This design was run with a modified .lib file in place of the original IHP SG13G2 PDK's. Gate delays, capacitances and power were changed (see the excerpt below), so these are not the results of the original IHP SG13G2. The PDK's .lef, .gds and wire RC files are unchanged.

### config.mk
export PLATFORM = ihp-sg13g2
export DESIGN_NAME = leb128_u32_stream
export DESIGN_NICKNAME = d
export VERILOG_FILES = /design/src/rtl/leb128_u32_stream_pkg.sv /design/src/rtl/leb128_u32_stream_unpack.sv /design/src/rtl/leb128_u32_stream.sv
export SDC_FILE = /design/constraint.sdc
export NUM_CORES = 1
export LEC_CHECK = 0
export ABC_AREA = 1
export BUFFER_PORTS_ARGS = -buffer_cell sg13g2_buf_4
export CORE_ASPECT_RATIO = 0.6
export CORE_MARGIN = 20
export CORE_UTILIZATION = 56
export DETAILED_ROUTE_END_ITERATION = 10
export LIB_FILES = /design/modified/sg13g2_stdcell_typ_1p20V_25C.lib
export PLACE_DENSITY = 0.79
export SLEW_MARGIN = 40
export SYNTH_ARGS = -nofsm -noshare
export SYNTH_HDL_FRONTEND = slang
export SYNTH_SLANG_ARGS = --single-unit
export TNS_END_PERCENT = 100
### constraint.sdc
create_clock -name clk -period 2.35 [get_ports clk]
set_clock_uncertainty 0.05 [all_clocks]
set_input_delay 0 -clock clk [delete_from_list [all_inputs] [get_ports clk]]
set_output_delay 0 -clock clk [all_outputs]
set_load 0.01 [all_outputs]
### src/rtl/leb128_u32_stream_pkg.sv
`default_nettype none
// leb128_u32_stream_pkg: shared LEB128 u32 constants, word record and overflow helper.
// Revision 1.0
package leb128_u32_stream_pkg;

  localparam int LEB128_U32_MAX_LEN = 5;
  localparam int LEB128_CONT_BIT    = 7;
  localparam int LEB128_PAYLOAD_W   = 7;
  localparam int LEB128_LEN_W       = 3;

  typedef struct packed {
    logic [31:0]             data;
    logic [LEB128_LEN_W-1:0] len;
    logic                    err;
  } leb128_word_t;

  // Fifth byte may carry only 4 payload bits and must terminate the word.
  function automatic logic leb128_u32_overflow(input logic [7:0] last);
    return last[LEB128_CONT_BIT] | (|last[6:4]);
  endfunction

endpackage
`default_nettype wire

### src/rtl/leb128_u32_stream_unpack.sv
`default_nettype none
// unpack_u32: combinational unsigned LEB128 decode of a 5-byte window into value and length.
// Revision 1.0
module unpack_u32
  import leb128_u32_stream_pkg::*;
(
  input  logic [LEB128_U32_MAX_LEN-1:0][7:0] win,
  output logic [31:0]                        value,
  output logic [LEB128_LEN_W-1:0]            len
);

  always_comb begin
    len = LEB128_LEN_W'(LEB128_U32_MAX_LEN);
    // Descending scan so the lowest terminator wins; no terminator in 4 bytes means 5.
    for (int k = LEB128_U32_MAX_LEN - 2; k >= 0; k--) begin
      if (!win[k][LEB128_CONT_BIT]) len = LEB128_LEN_W'(k + 1);
    end
    value = '0;
    for (int k = 0; k < LEB128_U32_MAX_LEN; k++) begin
      if (LEB128_LEN_W'(k) < len)
        value = value | (32'(win[k][LEB128_PAYLOAD_W-1:0]) << (LEB128_PAYLOAD_W * k));
    end
  end

endmodule
`default_nettype wire

### src/rtl/leb128_u32_stream.sv
`default_nettype none
// leb128_u32_stream: valid/ready byte window feeding unpack_u32, one decoded u32 per word.
// Optional overflow flag via LEB128_U32_ERR_CHECK_EN. Revision 1.0
module leb128_u32_stream
  import leb128_u32_stream_pkg::*;
#(
  parameter int DEPTH = 8
) (
  input  logic        clk,
  input  logic        rst,
  input  logic [7:0]  s_data,
  input  logic        s_valid,
  output logic        s_ready,
  output logic [31:0] m_data,
  output logic [2:0]  m_len,
  output logic        m_err,
  output logic        m_valid,
  input  logic        m_ready
);

  localparam int CNT_W = $clog2(DEPTH + 1);

  logic [DEPTH-1:0][7:0]                 byte_buf;
  logic [DEPTH-1:0][7:0]                 buf_shifted;
  logic [DEPTH-1:0][7:0]                 buf_next;
  logic [CNT_W-1:0]                      cnt;
  logic [CNT_W-1:0]                      cnt_next;
  logic [CNT_W-1:0]                      shift;
  logic [CNT_W-1:0]                      wr_idx;
  logic [LEB128_U32_MAX_LEN-1:0][7:0]    win;
  logic [31:0]                           dec_val;
  logic [LEB128_LEN_W-1:0]               dec_len;
  logic                                  complete;
  logic                                  push;
  logic                                  pop;
  leb128_word_t                          word;

  // Slots beyond cnt read as zero so stale bytes never reach the decoder.
  always_comb begin
    for (int k = 0; k < LEB128_U32_MAX_LEN; k++) begin
      win[k] = (CNT_W'(k) < cnt) ? byte_buf[k] : 8'h00;
    end
  end

  unpack_u32 u_unpack (
    .win   (win),
    .value (dec_val),
    .len   (dec_len)
  );

  // A zero-filled slot can look like a terminator; only real bytes complete a word.
  assign complete = (CNT_W'(dec_len) <= cnt);

  assign word.data = dec_val;
  assign word.len  = dec_len;
`ifdef LEB128_U32_ERR_CHECK_EN
  assign word.err  = complete && (dec_len == LEB128_LEN_W'(LEB128_U32_MAX_LEN)) &&
                     leb128_u32_overflow(win[LEB128_U32_MAX_LEN-1]);
`else
  assign word.err  = 1'b0;
`endif

  assign m_valid = complete;
  assign m_data  = word.data;
  assign m_len   = word.len;
  assign m_err   = word.err;

  assign s_ready = !rst && (cnt < CNT_W'(DEPTH));
  assign push    = s_valid && s_ready;
  assign pop     = m_valid && m_ready;

  assign shift    = pop ? CNT_W'(dec_len) : '0;
  assign wr_idx   = cnt - shift;
  assign cnt_next = cnt - shift + CNT_W'(push);

  assign buf_shifted = byte_buf >> {shift, 3'b000};

  always_comb begin
    buf_next = buf_shifted;
    for (int j = 0; j < DEPTH; j++) begin
      if (push && (wr_idx == CNT_W'(j))) buf_next[j] = s_data;
    end
  end

  always_ff @(posedge clk) begin
    if (rst) begin
      byte_buf <= '0;
      cnt      <= '0;
    end else begin
      byte_buf <= buf_next;
      cnt      <= cnt_next;
    end
  end

endmodule
`default_nettype wire

### ihp-sg13g2_excerpts/config.mk
# From ihp-sg13g2/config.mk (excerpt)
# The design's config.mk overrides what is set with ?=.
export DONT_USE_CELLS += \
sg13g2_lgcp_1 \
sg13g2_sighold \
sg13g2_slgcp_1 \
sg13g2_dfrbp_2
export IO_PLACER_V ?= Metal2
export IO_PLACER_H ?= Metal3
export MIN_ROUTING_LAYER    ?= Metal2
export MAX_ROUTING_LAYER    ?= Metal5
### ihp-sg13g2_excerpts/tech.lef
# From ihp-sg13g2/lef/sg13g2_tech.lef (excerpt)
LAYER Metal1
  TYPE ROUTING ;
  DIRECTION HORIZONTAL ;
  PITCH 0.42 ;
  WIDTH 0.16 ;
END Metal1
LAYER Metal2
  TYPE ROUTING ;
  DIRECTION VERTICAL ;
  PITCH 0.48 ;
  WIDTH 0.20 ;
END Metal2
LAYER Metal3
  TYPE ROUTING ;
  DIRECTION HORIZONTAL ;
  PITCH 0.42 ;
  WIDTH 0.20 ;
END Metal3
LAYER Metal4
  TYPE ROUTING ;
  DIRECTION VERTICAL ;
  PITCH 0.48 ;
  WIDTH 0.20 ;
END Metal4
LAYER Metal5
  TYPE ROUTING ;
  DIRECTION HORIZONTAL ;
  PITCH 0.42 ;
  WIDTH 0.20 ;
END Metal5
# From ihp-sg13g2/lef/sg13g2_stdcell.lef (excerpt)
SITE CoreSite
  CLASS CORE ;
  SIZE 0.48 BY 3.78 ;
END CoreSite
### ihp-sg13g2_excerpts/setRC.tcl
# From ihp-sg13g2/setRC.tcl (excerpt)
# Resistance in kohm and capacitance in pF, per um of wire. Final timing uses extracted values instead.
set_layer_rc -layer Metal2 -resistance 2.53519E-03 -capacitance 1.69121E-04
set_layer_rc -layer Metal3 -resistance 1.54329E-03 -capacitance 1.82832E-04
set_layer_rc -layer Metal4 -resistance 6.31424E-04 -capacitance 1.66454E-04
set_layer_rc -layer Metal5 -resistance 6.84051E-04 -capacitance 8.57431E-05
set_wire_rc -signal -resistance 2.07259E-03 -capacitance 1.73072E-04
set_wire_rc -clock -resistance 2.48603E-03 -capacitance 1.44812E-04
### ihp-sg13g2_excerpts/modified/cells.lib
/* modified .lib (not the original values) */
/* Excerpt of the modified library that the flow read. It holds, for a selection of cell families,
   the type with the most total area after synthesis of run 1. Some cells of the worst setup path
   after layout of run 1 are included. Delay tables are given for some arcs of that path, cut to the
   rows and columns near its slews and loads. Of an arc's conditions, only those that set its delay
   on the path are kept. Further tables are examples, with their first few index points only. Other
   cells, attributes and tables are omitted. */
/* /design/modified/sg13g2_stdcell_typ_1p20V_25C.lib (modified) */
library (sg13g2_stdcell_typ_1p20V_25C) {
  delay_model : table_lookup;
  capacitive_load_unit (1,pf);
  leakage_power_unit : "1pW";
  time_unit : "1ns";
  voltage_unit : "1V";
  input_threshold_pct_fall : 50;
  input_threshold_pct_rise : 50;
  nom_voltage : 1.2;
  output_threshold_pct_fall : 50;
  output_threshold_pct_rise : 50;
  slew_lower_threshold_pct_fall : 20;
  slew_lower_threshold_pct_rise : 20;
  slew_upper_threshold_pct_fall : 80;
  slew_upper_threshold_pct_rise : 80;
  power_lut_template (POWER_7x7ds1) {
    variable_1 : input_transition_time;
    variable_2 : total_output_net_capacitance;
  }
  lu_table_template (TIMING_DELAY_7x7ds1) {
    variable_1 : input_net_transition;
    variable_2 : total_output_net_capacitance;
  }
  power_lut_template (passive_POWER_7x1ds1) {
    variable_1 : input_transition_time;
  }
  cell (sg13g2_a21oi_1) {
    area : 9.072;
    cell_leakage_power : 144.241;
    pin (Y) {
      direction : "output";
      function : "!((A1*A2)+B1)";
      timing () {
        related_pin : "A1";
        timing_sense : negative_unate;
        timing_type : combinational;
        cell_rise (TIMING_DELAY_7x7ds1) {
          index_1 ("0.0186, 0.0966, 0.174");
          index_2 ("0.001, 0.0234");
          values ( \
            "0.0680198, 0.259119", \
            "0.105339, 0.306185", \
            "0.125768, 0.345755" \
          );
        }
      }
    }
    pin (A1) {
      direction : "input";
      capacitance : 0.00334545;
      rise_capacitance : 0.00331437;
      fall_capacitance : 0.00337653;
    }
    pin (A2) {
      direction : "input";
      capacitance : 0.00338493;
      rise_capacitance : 0.00343636;
      fall_capacitance : 0.00333351;
    }
    pin (B1) {
      direction : "input";
      capacitance : 0.0031949;
      rise_capacitance : 0.00327317;
      fall_capacitance : 0.00311665;
    }
  }
  cell (sg13g2_and3_1) {
    area : 12.7008;
    cell_leakage_power : 107.063;
    pin (X) {
      direction : "output";
      function : "(A*B*C)";
      timing () {
        related_pin : "A";
        timing_sense : positive_unate;
        timing_type : combinational;
        cell_rise (TIMING_DELAY_7x7ds1) {
          index_1 ("0.0186, 0.0966");
          index_2 ("0.001, 0.0234, 0.039");
          values ( \
            "0.0863044, 0.158888, 0.201092", \
            "0.116832, 0.189905, 0.232386" \
          );
        }
      }
    }
    pin (A) {
      direction : "input";
      capacitance : 0.00258643;
      rise_capacitance : 0.00257917;
      fall_capacitance : 0.00259369;
    }
    pin (B) {
      direction : "input";
      capacitance : 0.0025647;
      rise_capacitance : 0.00260766;
      fall_capacitance : 0.00252174;
    }
    pin (C) {
      direction : "input";
      capacitance : 0.00257293;
      rise_capacitance : 0.00262814;
      fall_capacitance : 0.00251772;
    }
  }
  cell (sg13g2_buf_1) {
    area : 7.2576;
    cell_leakage_power : 80.5314;
    pin (X) {
      direction : "output";
      function : "A";
    }
    pin (A) {
      direction : "input";
      capacitance : 0.00217285;
      rise_capacitance : 0.00220102;
      fall_capacitance : 0.00214469;
    }
  }
  cell (sg13g2_buf_8) {
    area : 23.5872;
    pin (X) {
      direction : "output";
      function : "A";
      timing () {
        related_pin : "A";
        timing_sense : positive_unate;
        timing_type : combinational;
        cell_rise (TIMING_DELAY_7x7ds1) {
          index_1 ("0.0186, 0.0966, 0.174");
          index_2 ("0.001, 0.1872");
          values ( \
            "0.0514008, 0.118414", \
            "0.0861842, 0.154279", \
            "0.108814, 0.178716" \
          );
        }
      }
    }
    pin (A) {
      direction : "input";
      capacitance : 0.00822315;
      rise_capacitance : 0.0083605;
      fall_capacitance : 0.00808581;
    }
  }
  cell (sg13g2_dfrbpq_1) {
    area : 48.9888;
    cell_leakage_power : 556.462;
    pin (Q) {
      direction : "output";
      function : "IQ";
    }
    pin (CLK) {
      direction : "input";
      capacitance : 0.0025758;
      rise_capacitance : 0.0027615;
      fall_capacitance : 0.00235916;
      internal_power () {
        rise_power (passive_POWER_7x1ds1) {
          index_1 ("0.0186, 0.0966");
          values ( \
            "0.0131457, 0.012686" \
          );
        }
      }
    }
    pin (D) {
      direction : "input";
      capacitance : 0.00132025;
      rise_capacitance : 0.00131086;
      fall_capacitance : 0.00132964;
    }
    pin (RESET_B) {
      direction : "input";
      capacitance : 0.00473059;
      rise_capacitance : 0.00473983;
      fall_capacitance : 0.00472289;
    }
    ff (IQ,IQN) {
      clear : "RESET_B'";
      clocked_on : "CLK";
      next_state : "D";
    }
  }
  cell (sg13g2_dfrbpq_2) {
    area : 50.8032;
    pin (Q) {
      direction : "output";
      function : "IQ";
      timing () {
        related_pin : "CLK";
        timing_sense : non_unate;
        timing_type : rising_edge;
        cell_fall (TIMING_DELAY_7x7ds1) {
          index_1 ("0.0186, 0.0966");
          index_2 ("0.001, 0.0468, 0.078");
          values ( \
            "0.185144, 0.254378, 0.293293", \
            "0.226854, 0.296008, 0.334966" \
          );
        }
      }
    }
    pin (CLK) {
      direction : "input";
      capacitance : 0.00258453;
      rise_capacitance : 0.00277054;
      fall_capacitance : 0.00236751;
    }
    pin (D) {
      direction : "input";
      capacitance : 0.00132365;
      rise_capacitance : 0.0013144;
      fall_capacitance : 0.00133291;
    }
    pin (RESET_B) {
      direction : "input";
      capacitance : 0.00477157;
      rise_capacitance : 0.0047812;
      fall_capacitance : 0.00476354;
    }
    ff (IQ,IQN) {
      clear : "RESET_B'";
      clocked_on : "CLK";
      next_state : "D";
    }
  }
  cell (sg13g2_inv_1) {
    area : 5.4432;
    cell_leakage_power : 59.223;
    pin (Y) {
      direction : "output";
      function : "!(A)";
      timing () {
        related_pin : "A";
        timing_sense : negative_unate;
        timing_type : combinational;
        cell_fall (TIMING_DELAY_7x7ds1) {
          index_1 ("0.0186, 0.0966");
          index_2 ("0.001, 0.0234");
          values ( \
            "0.0274396, 0.0995645", \
            "0.0547642, 0.162633" \
          );
        }
      }
      internal_power () {
        related_pin : "A";
        rise_power (POWER_7x7ds1) {
          index_1 ("0.0186, 0.0966, 0.174");
          index_2 ("0.001, 0.0234, 0.039");
          values ( \
            "0.00220164, 0.00283117, 0.00282251", \
            "0.00220098, 0.00248073, 0.00259189", \
            "0.00246703, 0.00239997, 0.00246712" \
          );
        }
      }
    }
    pin (A) {
      direction : "input";
      capacitance : 0.00246601;
      rise_capacitance : 0.00251051;
      fall_capacitance : 0.00242151;
    }
  }
  cell (sg13g2_nand2_1) {
    area : 7.2576;
    cell_leakage_power : 88.5577;
    pin (Y) {
      direction : "output";
      function : "!(A*B)";
      timing () {
        related_pin : "A";
        timing_sense : negative_unate;
        timing_type : combinational;
        cell_rise (TIMING_DELAY_7x7ds1) {
          index_1 ("0.0186, 0.0966");
          index_2 ("0.001, 0.0234, 0.039");
          values ( \
            "0.0354401, 0.135502, 0.20295", \
            "0.0681807, 0.20204, 0.271894" \
          );
        }
      }
    }
    pin (A) {
      direction : "input";
      capacitance : 0.00337654;
      rise_capacitance : 0.00342534;
      fall_capacitance : 0.00332774;
    }
    pin (B) {
      direction : "input";
      capacitance : 0.0034844;
      rise_capacitance : 0.00362236;
      fall_capacitance : 0.00334643;
    }
  }
  cell (sg13g2_nor2_1) {
    area : 7.2576;
    cell_leakage_power : 103.654;
    pin (Y) {
      direction : "output";
      function : "!(A+B)";
      internal_power () {
        related_pin : "B";
        rise_power (POWER_7x7ds1) {
          index_1 ("0.0186, 0.0966, 0.174");
          index_2 ("0.001, 0.0234");
          values ( \
            "0.0031776, 0.00377194", \
            "0.00305894, 0.00341162", \
            "0.00327814, 0.00338016" \
          );
        }
      }
    }
    pin (A) {
      direction : "input";
      capacitance : 0.00307109;
      rise_capacitance : 0.0030423;
      fall_capacitance : 0.00309987;
    }
    pin (B) {
      direction : "input";
      capacitance : 0.00294825;
      rise_capacitance : 0.0030227;
      fall_capacitance : 0.00287379;
    }
  }
  cell (sg13g2_nor2_2) {
    area : 10.8864;
    pin (Y) {
      direction : "output";
      function : "!(A+B)";
      timing () {
        related_pin : "A";
        timing_sense : negative_unate;
        timing_type : combinational;
        cell_rise (TIMING_DELAY_7x7ds1) {
          index_1 ("0.0186, 0.0966");
          index_2 ("0.001, 0.0234");
          values ( \
            "0.0390007, 0.105141", \
            "0.0621008, 0.135529" \
          );
        }
      }
    }
    pin (A) {
      direction : "input";
      capacitance : 0.00586135;
      rise_capacitance : 0.00581518;
      fall_capacitance : 0.00590753;
    }
    pin (B) {
      direction : "input";
      capacitance : 0.00566036;
      rise_capacitance : 0.00580863;
      fall_capacitance : 0.00551209;
    }
  }
  cell (sg13g2_o21ai_1) {
    area : 9.072;
    cell_leakage_power : 97.5128;
    pin (Y) {
      direction : "output";
      function : "!((A1+A2)*B1)";
      timing () {
        related_pin : "A2";
        timing_sense : negative_unate;
        timing_type : combinational;
        cell_rise (TIMING_DELAY_7x7ds1) {
          index_1 ("0.0186, 0.0966");
          index_2 ("0.001, 0.0234");
          values ( \
            "0.0538051, 0.199055", \
            "0.0808656, 0.231833" \
          );
        }
      }
    }
    pin (A1) {
      direction : "input";
      capacitance : 0.00380985;
      rise_capacitance : 0.00391452;
      fall_capacitance : 0.00370518;
    }
    pin (A2) {
      direction : "input";
      capacitance : 0.00377488;
      rise_capacitance : 0.00398612;
      fall_capacitance : 0.00356364;
    }
    pin (B1) {
      direction : "input";
      capacitance : 0.00362688;
      rise_capacitance : 0.00372857;
      fall_capacitance : 0.00352519;
    }
  }
  cell (sg13g2_tiehi) {
    area : 7.2576;
    cell_leakage_power : 52.2595;
    pin (L_HI) {
      direction : "output";
      function : "1";
    }
  }
  cell (sg13g2_xor2_1) {
    area : 14.5152;
    cell_leakage_power : 225.477;
    pin (X) {
      direction : "output";
      function : "(A^B)";
      timing () {
        related_pin : "B";
        timing_sense : positive_unate;
        timing_type : combinational;
        when : "!A";
        cell_rise (TIMING_DELAY_7x7ds1) {
          index_1 ("0.0966, 0.174, 0.3294");
          index_2 ("0.001, 0.0234, 0.039");
          values ( \
            "0.130596, 0.291308, 0.401545", \
            "0.156786, 0.317591, 0.427814", \
            "0.195452, 0.356652, 0.467138" \
          );
        }
      }
    }
    pin (A) {
      direction : "input";
      capacitance : 0.00568782;
      rise_capacitance : 0.00575551;
      fall_capacitance : 0.00562011;
    }
    pin (B) {
      direction : "input";
      capacitance : 0.00508425;
      rise_capacitance : 0.0051646;
      fall_capacitance : 0.00500391;
    }
  }
}
(results with the modified .lib)
== Cells and area after synthesis of run 1, for the excerpt's cell types ==
Cells by type
  dfrbpq_1: count 68, area of all instances 3331.2 um^2
  nor2_1: count 242, area of all instances 1756.3 um^2
  inv_1: count 73, area of all instances 397.4 um^2
  o21ai_1: count 42, area of all instances 381.0 um^2
  buf_1: count 43, area of all instances 312.1 um^2
  nor2_2: count 13, area of all instances 141.5 um^2
  and3_1: count 7, area of all instances 88.9 um^2
  a21oi_1: count 9, area of all instances 81.6 um^2
  buf_8: count 3, area of all instances 70.8 um^2
  nand2_1: count 3, area of all instances 21.8 um^2
  xor2_1: count 1, area of all instances 14.5 um^2
  tiehi: count 1, area of all instances 7.3 um^2
  other types (16): count 350, area of all instances 3353.0 um^2
  total: count 855, area of all instances 9957.4 um^2

== Cell delays on the worst setup path of the routed design of run 1 ==
Extracted parasitics: loads include the wires, and delays are computed at the effective capacitance, not at the whole load.
Start of the path
  path type: reg2reg
  launch clock arrival: 0.2624 ns
Arcs
  dfrbpq_2: timing arc CLK->Q, edge in and out rise->fall, input wire delay 0.0000 ns, input transition 0.0256 ns, fanout 3, load 0.0236 pF, arc delay 0.2227 ns
  nor2_2: timing arc A->Y, edge in and out fall->rise, input wire delay 0.0005 ns, input transition 0.0542 ns, fanout 2, load 0.0141 pF, arc delay 0.0900 ns
  inv_1: timing arc A->Y, edge in and out rise->fall, input wire delay 0.0002 ns, input transition 0.0772 ns, fanout 1, load 0.0102 pF, arc delay 0.0883 ns
  nor2_2: timing arc A->Y, edge in and out fall->rise, input wire delay 0.0001 ns, input transition 0.0652 ns, fanout 2, load 0.0142 pF, arc delay 0.0941 ns
  nor2_2: timing arc A->Y, edge in and out rise->fall, input wire delay 0.0002 ns, input transition 0.0762 ns, fanout 2, load 0.0138 pF, arc delay 0.0637 ns
  inv_4: timing arc A->Y, edge in and out fall->rise, input wire delay 0.0001 ns, input transition 0.0415 ns, fanout 2, load 0.0209 pF, arc delay 0.0511 ns
  buf_8: timing arc A->X, edge in and out rise->rise, input wire delay 0.0006 ns, input transition 0.0435 ns, fanout 4, load 0.0295 pF, arc delay 0.0726 ns
  nor2_1: timing arc A->Y, edge in and out rise->fall, input wire delay 0.0003 ns, input transition 0.0261 ns, fanout 2, load 0.0130 pF, arc delay 0.0556 ns
  o21ai_1: timing arc A2->Y, edge in and out fall->rise, input wire delay 0.0000 ns, input transition 0.0536 ns, fanout 2, load 0.0156 pF, arc delay 0.1623 ns
  o21ai_1: timing arc A1->Y, edge in and out rise->fall, input wire delay 0.0003 ns, input transition 0.1719 ns, fanout 4, load 0.0236 pF, arc delay 0.1896 ns
  nor2_2: timing arc B->Y, edge in and out fall->rise, input wire delay 0.0003 ns, input transition 0.1485 ns, fanout 3, load 0.0194 pF, arc delay 0.1340 ns
  xor2_1: timing arc B->X, edge in and out rise->rise, input wire delay 0.0002 ns, input transition 0.1146 ns, fanout 2, load 0.0172 pF, arc delay 0.2530 ns
  [... 2 more ...]
  buf_1: timing arc A->X, edge in and out rise->rise, input wire delay 0.0000 ns, input transition 0.0222 ns, fanout 1, load 0.0085 pF, arc delay 0.0674 ns
  buf_1: timing arc A->X, edge in and out rise->rise, input wire delay 0.0002 ns, input transition 0.0399 ns, fanout 1, load 0.0074 pF, arc delay 0.0712 ns
  buf_1: timing arc A->X, edge in and out rise->rise, input wire delay 0.0001 ns, input transition 0.0362 ns, fanout 1, load 0.0054 pF, arc delay 0.0646 ns
  buf_1: timing arc A->X, edge in and out rise->rise, input wire delay 0.0001 ns, input transition 0.0293 ns, fanout 1, load 0.0054 pF, arc delay 0.0619 ns
  buf_1: timing arc A->X, edge in and out rise->rise, input wire delay 0.0001 ns, input transition 0.0291 ns, fanout 1, load 0.0061 pF, arc delay 0.0636 ns
  buf_1: timing arc A->X, edge in and out rise->rise, input wire delay 0.0001 ns, input transition 0.0314 ns, fanout 1, load 0.0071 pF, arc delay 0.0671 ns
  buf_1: timing arc A->X, edge in and out rise->rise, input wire delay 0.0001 ns, input transition 0.0349 ns, fanout 1, load 0.0043 pF, arc delay 0.0610 ns
  buf_1: timing arc A->X, edge in and out rise->rise, input wire delay 0.0000 ns, input transition 0.0254 ns, fanout 1, load 0.0055 pF, arc delay 0.0606 ns
  buf_1: timing arc A->X, edge in and out rise->rise, input wire delay 0.0001 ns, input transition 0.0293 ns, fanout 1, load 0.0101 pF, arc delay 0.0745 ns
  buf_1: timing arc A->X, edge in and out rise->rise, input wire delay 0.0002 ns, input transition 0.0458 ns, fanout 1, load 0.0110 pF, arc delay 0.0834 ns
  o21ai_1: timing arc A2->Y, edge in and out rise->fall, input wire delay 0.0002 ns, input transition 0.0494 ns, fanout 1, load 0.0058 pF, arc delay 0.0640 ns
  nor2_1: timing arc B->Y, edge in and out fall->rise, input wire delay 0.0001 ns, input transition 0.0674 ns, fanout 1, load 0.0025 pF, arc delay 0.0587 ns
End of the path
  data arrival time: 2.7409 ns
  data required time: 2.4283 ns
  setup slack: -0.3126 ns

(results with the modified .lib)
==> results.cfg, run 1 <==
[placement]
place_ws_ns = -0.235
place_inst = 1031
dpl-instance-area_um2 = 11600
place.gp.congestion = 0.564
dp.final_hpwl_mm = 21.2
io_buffers = 48

[setup_path]
cp-startpoint = cnt[1]
r2r_start = cnt[1]
crit_top_cell = buf_1
cp.arrival_ns = 2.74
critical_path.max_stage_delay_ns = 0.25
crit_required_ns = 2.43
worstSetupPathType = register to register
endpoint_kind = register
worstSetupStartpointType = register
crit_path_top_delay_cell = xor2_1
crit_fanout = 4
rrSetupSlack_ns = -0.31

[sta]
drv_fanout = 1
slew_viol_final = 0
hold_viol = 0
setup_viol = 72
slew_headroom_pct = 81.7
worstMarginPinSlew_ns = 0.459
post-route-period-util_pct = 113
fin_ws_ns = -0.313
fmax_mhz = 376
rsz0062_at_grt = yes
period_minus_slack_ns = 2.66
hold_slack_ns = 0.159

[floorplanning]
rows = 26
die_y_um = 143
pin_count = 50
num_tap_cells = 0
start_util_pct = 59.0
die-area_um2 = 30400
core_area_um2 = 16900
fp.dieW_um = 212

[global_routing]
grt_pass1_vias = 6563
use_metal3_pct = 20.8
grt_antenna_before_repair = 0
busiest_layer = Metal2
grt_use_metal4_pct = 0.837
grt_start_max_net_pins = 17
grt_pass1_wl_mm = 43.7
groute.usage.overall_pct = 12.6
grt-ovfl-total = 0
grt_util_metal2_pct = 30.0

[cts]
clk_latency_ns = 0.27
clockRootBuffer = buf_8
clk_pin_slew_worst_paths_ns = 0.03
cts_buffers = 17
cts_buffer_depth = 2
cts_num_sinks = 68
cts_tree = done
htreeDepth = 4

[finish]
n_fill_cell = 524
multiInputGateArea_um2 = 6300
register_area_um2 = 3340
final_layout_size_suffix_gt1_share_pct = 28.9
nets = 1167
diodes = 0
final_area_um2 = 14600
syn_to_final_growth_pct = 47.1
instances_no_fill = 1165

[drt]
route.detailed.drc = 0
routedWlPerCell_um = 30.1
wirelength_mm = 35.1
drt-vias-per-instance = 6.65
antenna_left = 0
dr_total_vias = 7745
drt_iter0_drc = 1088
first_pass_iters = 5

[run_status]
status = finished, violations left
violations = fanout limit, setup timing

[run]
drv_cap = 0

[min_path]
hp-class = primary input to register
hp-start = s_valid

[logic_synthesis]
synth_top_area_cell = dfrbpq_1
synth_cell_types = 28
synth_common_cells = nor2_1 (242), nor3_1 (180), nor2b_1 (108)
syn_area_um2 = 9960
synth.area.top_cells = dfrbpq_1 (33%), nor2_1 (18%), nor3_1 (16%), nor2b_1 (9.8%), inv_1 (4.0%)
avgSynthCellArea_um2 = 11.6
seq_area_frac_synth_pct = 33.5
ys.flop_type = dfrbpq_1
synthCells = 855
synth_top_cell_area_share_pct = 33.5
synth.most_common_cell = nor2_1
ys_seq_elements = 68
yosysWarnings = 1

[power_and_ir_drop]
p_leak_nw = 273
fin_total_pwr_mw = 7.64
ir_drop_mv = 13.8
power.density_nw_per_um2 = 521
power breakdown:
part           total, mW  internal, mW  switching (mW)
sequential          2.52          2.39           0.128
clock               1.38         0.934           0.447
combinational       3.74          1.70            2.04
total               7.64          5.02            2.61
worst paths after layout:
check | end | cells after the start
setup / recovery | cnt[0] | 25
hold / removal | cnt[0] | 5
setup reg to reg | cnt[0] | 25
hold reg to reg | byte_buf[1] | 4
final cells by class:
| class | count | area share, % |
|---|---|---|
| multi-input combinational | 647 | 43.0 |
| sequential | 68 | 22.8 |
| timing repair buffer | 274 | 21.8 |
| clock buffer | 29 | 5.86 |
| tie | 69 | 3.42 |
| inverter | 78 | 3.15 |
sequential cells by signal, summed over array words and instances (netlist names):
signal	flops
byte_buf	64
cnt	4
per-layer routing:
layer | wire, um | part of all wire, %
Metal5 | 673 | 1.9
Metal2 | 14900 | 42
Metal4 | 5100 | 15
Metal3 | 14400 | 41
cell usage in the layout, fill, tap and decap left out, types with 56 or more instances in the layout:
cell type and n:
nor2_1 219, nor2b_1 56, buf_2 56, buf_4 58, buf_1 129, dfrbpq_1 65, nor2b_2 58, inv_1 70
nor3_1 137, tiehi 68
critical path, delay by kind of cell (launching register included):
kind	cells	cell delay [ns]
simple gates	6	0.49
compound gates	3	0.41
buf+inv	15	1.07
flops	1	0.22
xor+xnor	1	0.25
what timing repair did:
action | in CTS | in global routing
resized for setup | 62 | 183
pin swaps | 31 | 63
endpoints found under the hold margin | 48 | 0
setup buffers | 35 | 69
hold buffers | 9 | 0
setup endpoints to repair | 62 | 66
cell families (layout without fill, tap and decap cells):
family                 count (synthesis)  in the layout  share of synthesized area, %
AO/OA/AOI/OAI                         52             52                          4.77
XOR/XNOR                               1              1                         0.146
buffers and inverters                138            381                          9.95
flip-flops                            68             68                          33.5
other                                  2             69                         0.146
AND/OR/NAND/NOR                      594            594                          51.5
through the flow:
stage | setup TNS, ns | utilization [%]
after floorplan | 0 | -
after global placement | -0.113 | 68.7
after detailed placement | -5.49 | 68.7
after CTS | -0.102 | 77.8
after global routing | -21.63 | 86.7
final | -15.70 | 86.7
Power figures use the tool's default switching activity.
==> inputs of run 2 (changes only) <==
- BUFFER_PORTS_ARGS: -buffer_cell sg13g2_buf_4 -> default
- CORE_UTILIZATION: 56 -> 59
- DONT_BUFFER_PORTS: default -> 1
- SYNTH_HIERARCHICAL: default -> 1
(results with the modified .lib)
==> run 2 against run 1 <==
  * The flow finishes with violations (hold timing, fanout limit, setup timing)
  * Sequential power up 5%
  * Setup slack got worse by 0.44 ns
  * Flip-flop and latch count unchanged
  * Clock power rose by 4%
  * Core utilization increased by 9.0 points
  * Die area down 1.1%
  * Combinational power grew 45%
  * Via count rose by 29%
  * Largest power group unchanged
==> results.cfg, run 2 <==
[finish]
final_layout_size_suffix_gt1_share_pct = 28.9
syn_to_final_growth_pct = 55.1
n_fill_cell = 215
final_core_util_pct = 95.8
final_common_cell = nor2_1
instances_no_fill = 1316
layout_common_cells = nor2_1 (270), buf_1 (232), nor3_1 (95)
diodes = 0
nets = 1318
multiInputGateArea_um2 = 6790
reg_top3 = byte_buf (64), cnt (4)
largest_reg_flops = 64
register_area_um2 = 3340
largest-register = byte_buf

[drt]
drt_iter0_drc = 1920
routedWlPerCell_um = 39.6
antenna_left = 0
dr_total_vias = 10000
wirelength_mm = 52.2
first_pass_iters = 7
drt-vias-per-instance = 7.61
route.detailed.drc = 0

[cts]
cts_tree = done
clk_pin_slew_worst_paths_ns = 0.03
cts_buffer_depth = 2
htreeDepth = 4
clk_latency_ns = 0.27
cts_num_sinks = 68
clockRootBuffer = buf_8
cts_buffers = 17

[setup_path]
worstSetupPathType = register to register
crit_fanout = 6
worstSetupStartpointType = register
cp.arrival_ns = 3.18
endpoint_kind = register
crit_required_ns = 2.44

[floorplanning]
fp.dieW_um = 211
rows = 26
pin_count = 50
num_tap_cells = 0
die-area_um2 = 30100
start_util_pct = 61.8
core_area_um2 = 16700
die_y_um = 143

[sta]
worstMarginPinSlew_ns = 0.384
post-route-period-util_pct = 132
fin_ws_ns = -0.748
setup_viol = 76
hold_viol = 46
period_minus_slack_ns = 3.10
drv_fanout = 1
fmax_mhz = 323
rsz0062_at_grt = yes
slew_viol_final = 0
slew_headroom_pct = 84.7
hold_slack_ns = -0.255

[run_status]
status = finished, violations left
violations = hold timing, fanout limit, setup timing

[power_and_ir_drop]
p_leak_nw = 241
power.density_nw_per_um2 = 593
ir_drop_mv = 8.81

[logic_synthesis]
yosysWarnings = 4
avgSynthCellArea_um2 = 11.2
syn_area_um2 = 10300
synthCells = 927

[placement]
io_buffers = 0
place.gp.congestion = 0.553
place_inst = 1174
place_ws_ns = -0.327
dp.final_hpwl_mm = 25.3

[global_routing]
grt-ovfl-total = 0
groute.usage.overall_pct = 18.4
grt_pass1_wl_mm = 60.9
grt_start_max_net_pins = 46
grt_antenna_before_repair = 0
grt_pass1_vias = 8073

[min_path]
hp-class = primary input to register

[run]
drv_cap = 0
==> run 2: layer usage <==
layer	up-vias	global-route usage (%)	routed length, um
Metal1	3686	-	-
Metal2	4282	43.5	17100
Metal3	1700	25.9	18600
Metal4	350	6.48	13500
Metal5	-	1.04	2910
==> run 2: timing repair <==
action	4_1_cts	5_1_grt
pin swaps	43	73
resized for setup	111	147
endpoints found under the setup margin	67	76
endpoints found under the hold margin	68	49
setup buffers	84	52
hold buffers	8	1
==> run 2: power breakdown <==
part,switching (mW),total (mW),internal (mW)
clock network,0.502,1.44,0.935
logic,3.03,5.43,2.40
registers,0.202,2.64,2.44
==> run 2: worst paths after layout <==
kind / start / end / slack [ns] / depth (start not counted)
worst max-delay path: cnt[3] / byte_buf[2] / -0.75 / 27
worst min register to register: byte_buf[9] / byte_buf[9] / 0.43 / 4
worst max register to register: cnt[3] / byte_buf[2] / -0.75 / 27
worst min-delay path: rst / byte_buf[6] / -0.26 / 1
==> run 2: metrics by stage <==
step	instance area (um2)	setup TNS [ns]	power, mW
after floorplan	10900	-6.29	4.59
after global placement	12700	-1.42	5.71
after detailed placement	12700	-14.56	5.89
after CTS	14900	-4.35	7.83
after global routing	16000	-45.59	9.58
final	16000	-46.10	9.51
==> run 2: worst max-delay path: stages, from the launching register on <==
cell,delay [ns]
dfrbpq_2,0.21
nor2_2,0.12
inv_4,0.08
a21oi_2,0.16
nor2_2,0.11
buf_8,0.09
inv_8,0.03
o21ai_1,0.08
nand2_2,0.09
inv_2,0.06
nor2_2,0.10
nor2_2,0.05
nor3_2,0.16
buf_2,0.12
nor3_2,0.05
inv_4,0.07
nor2_2,0.06
o21ai_1,0.21
buf_1,0.14
nor2_2,0.05
nor2_2,0.09
buf_2,0.10
buf_8,0.08
nor3_2,0.05
buf_4,0.10
nor3_1,0.28
nor2_2,0.11
nor2_2,0.05
==> run 2: area by class of cell <==
cell class	count	area share, %
clock buffers	29	5.35
flip-flops and latches	68	20.8
tie cells	69	3.12
multi-input cells	700	42.3
inverters	89	4.04
repair buffers	361	24.4
==> inputs of run 3 (changes only) <==
- SKIP_CTS_REPAIR_TIMING: default -> 1
(results with the modified .lib)
==> run 3 against run 2 <==
  * The flow still finishes with violations (hold timing, fanout limit, setup timing)
  * Setup slack better by 0.28 ns
  * Clock power down 3%
  * Global-route usage decreased by 4.3 points
  * Critical endpoint is now byte_buf[9]
  * Register-to-register slack gained 0.28 ns
  * Worst hold slack worse by 0.0082 ns
  * Critical path type unchanged
  * Flip-flop and latch count unchanged
==> results.cfg, run 3 (synthesis gave the netlist of run 2 again) <==
[placement]
place_ws_ns = -0.327
dp.final_hpwl_mm = 25.3
place.gp.congestion = 0.553
io_buffers = 0

[drt]
drt_iter0_drc = 1510
dr_total_vias = 8476
wirelength_mm = 38.3
routedWlPerCell_um = 30.3
route.detailed.drc = 0
drt-vias-per-instance = 6.71
first_pass_iters = 5
antenna_left = 0

[sta]
slew_headroom_pct = 87.1
setup_viol = 73
slew_viol_final = 0
tns_ns = -25.48
drv_fanout = 1
period_minus_slack_ns = 2.81
post-route-period-util_pct = 120
worstMarginPinSlew_ns = 0.323
fmax_mhz = 355
hold_slack_ns = -0.263
fin_ws_ns = -0.463
rsz0062_at_grt = yes
hold_viol = 46

[power_and_ir_drop]
power.density_nw_per_um2 = 557
ir_drop_mv = 16.7
p_leak_nw = 252

[finish]
largest-register = byte_buf
diodes = 0
largest_reg_flops = 64
final_core_util_pct = 86.7
nets = 1265
syn_to_final_growth_pct = 40.4
reg_top3 = byte_buf (64), cnt (4)
final_layout_size_suffix_gt1_share_pct = 19.7
layout_common_cells = nor2_1 (301), buf_1 (215), nor3_1 (136)
final_common_cell = nor2_1

[setup_path]
cp.arrival_ns = 2.90
endpoint_kind = register
cp-startpoint = cnt[2]
crit_fanout = 8
worstSetupPathType = register to register
crit_required_ns = 2.44
worstSetupStartpointType = register
r2r_start = cnt[2]

[floorplanning]
core_area_um2 = 16700
start_util_pct = 61.8
num_tap_cells = 0
fp.dieW_um = 211
pin_count = 50
rows = 26
die_y_um = 143
die-area_um2 = 30100

[cts]
htreeDepth = 4
clk_latency_ns = 0.27
cts_tree = done
clk_pin_slew_worst_paths_ns = 0.03
cts_num_sinks = 68
cts_buffer_depth = 2
clockRootBuffer = buf_8
cts_buffers = 17

[global_routing]
grt_start_max_net_pins = 46
grt_pass1_wl_mm = 47.7
grt-ovfl-total = 0
grt_pass1_vias = 6811
grt_antenna_before_repair = 0
groute.usage.overall_pct = 14.2

[min_path]
hp-class = primary input to register
hp-start = rst

[run_status]
violations = hold timing, fanout limit, setup timing
status = finished, violations left

[run]
drv_cap = 0
==> run 3: changes by cell type in the layout (fill, tap and decap cells not counted), sizes merged <==
cell	delta
buf	-53
==> run 3: final timing paths <==
check | endpoint | slack (ns) | cells after the start
worst min-delay path | byte_buf[6] | -0.26 | 1
worst max-delay path | byte_buf[9] | -0.46 | 27
worst max register to register | byte_buf[9] | -0.46 | 27
worst min register to register | byte_buf[4] | 0.37 | 4
==> run 3: per-layer routing <==
metal | global-route usage [%] | vias to the layer above | wire length [um]
Metal5 | 0.149 | - | 1020
Metal4 | 1.36 | 110 | 6640
Metal3 | 23.6 | 1097 | 15900
Metal2 | 32.9 | 3699 | 14700
Metal1 | - | 3570 | -
==> run 3: critical path: stages, from the launching register on <==
cell and delay (ns):
dfrbpq_1 0.20, nor2_2 0.09, inv_4 0.08, buf_8 0.08, nor2_2 0.09, nor2_2 0.06
buf_2 0.10, a21oi_2 0.14, inv_2 0.08, nor2_2 0.08, nor2_2 0.06, nor3_2 0.15
buf_2 0.11, nor3_2 0.04, inv_4 0.07, nor2b_2 0.05, o21ai_1 0.13, buf_1 0.11
inv_2 0.05, nor2b_2 0.09, nor2_2 0.10, buf_1 0.09, nor3_2 0.19, buf_8 0.15
buf_16 0.08, nor3_2 0.03, nor2_1 0.10, nor2b_1 0.05
==> run 3: cell type report <==
| class | instances | area [um2] |
|---|---|---|
| Clock buffer | 29 | 858 |
| Multi-Input combinational cell | 700 | 6240 |
| Inverter | 89 | 602 |
| Sequential cell | 68 | 3340 |
| Tie cell | 69 | 501 |
| Timing Repair Buffer | 308 | 2980 |
| Fill cell | 567 | 2230 |
==> run 3: per-stage QoR <==
| stage | std cells | area, um2 | hold slack [ns] | power, mW |
|---|---|---|---|---|
| after global routing | 1263 | 14500 | -0.286 | 8.33 |
| after CTS | 1203 | 13600 | -0.262 | 7.31 |
| after global placement | 1173 | 12700 | 0.0299 | 5.71 |
| after detailed placement | 1174 | 12700 | 0.0255 | 5.89 |
| after floorplan | 994 | 10900 | 0.133 | 4.59 |
| final | 1263 | 14500 | -0.263 | 8.09 |
==> run 3: power breakdown <==
group	total [mW]	internal, mW	switching, mW
combinational	4.09	1.80	2.29
sequential	2.60	2.44	0.158
clock	1.39	0.935	0.459
total	8.09	5.18	2.91
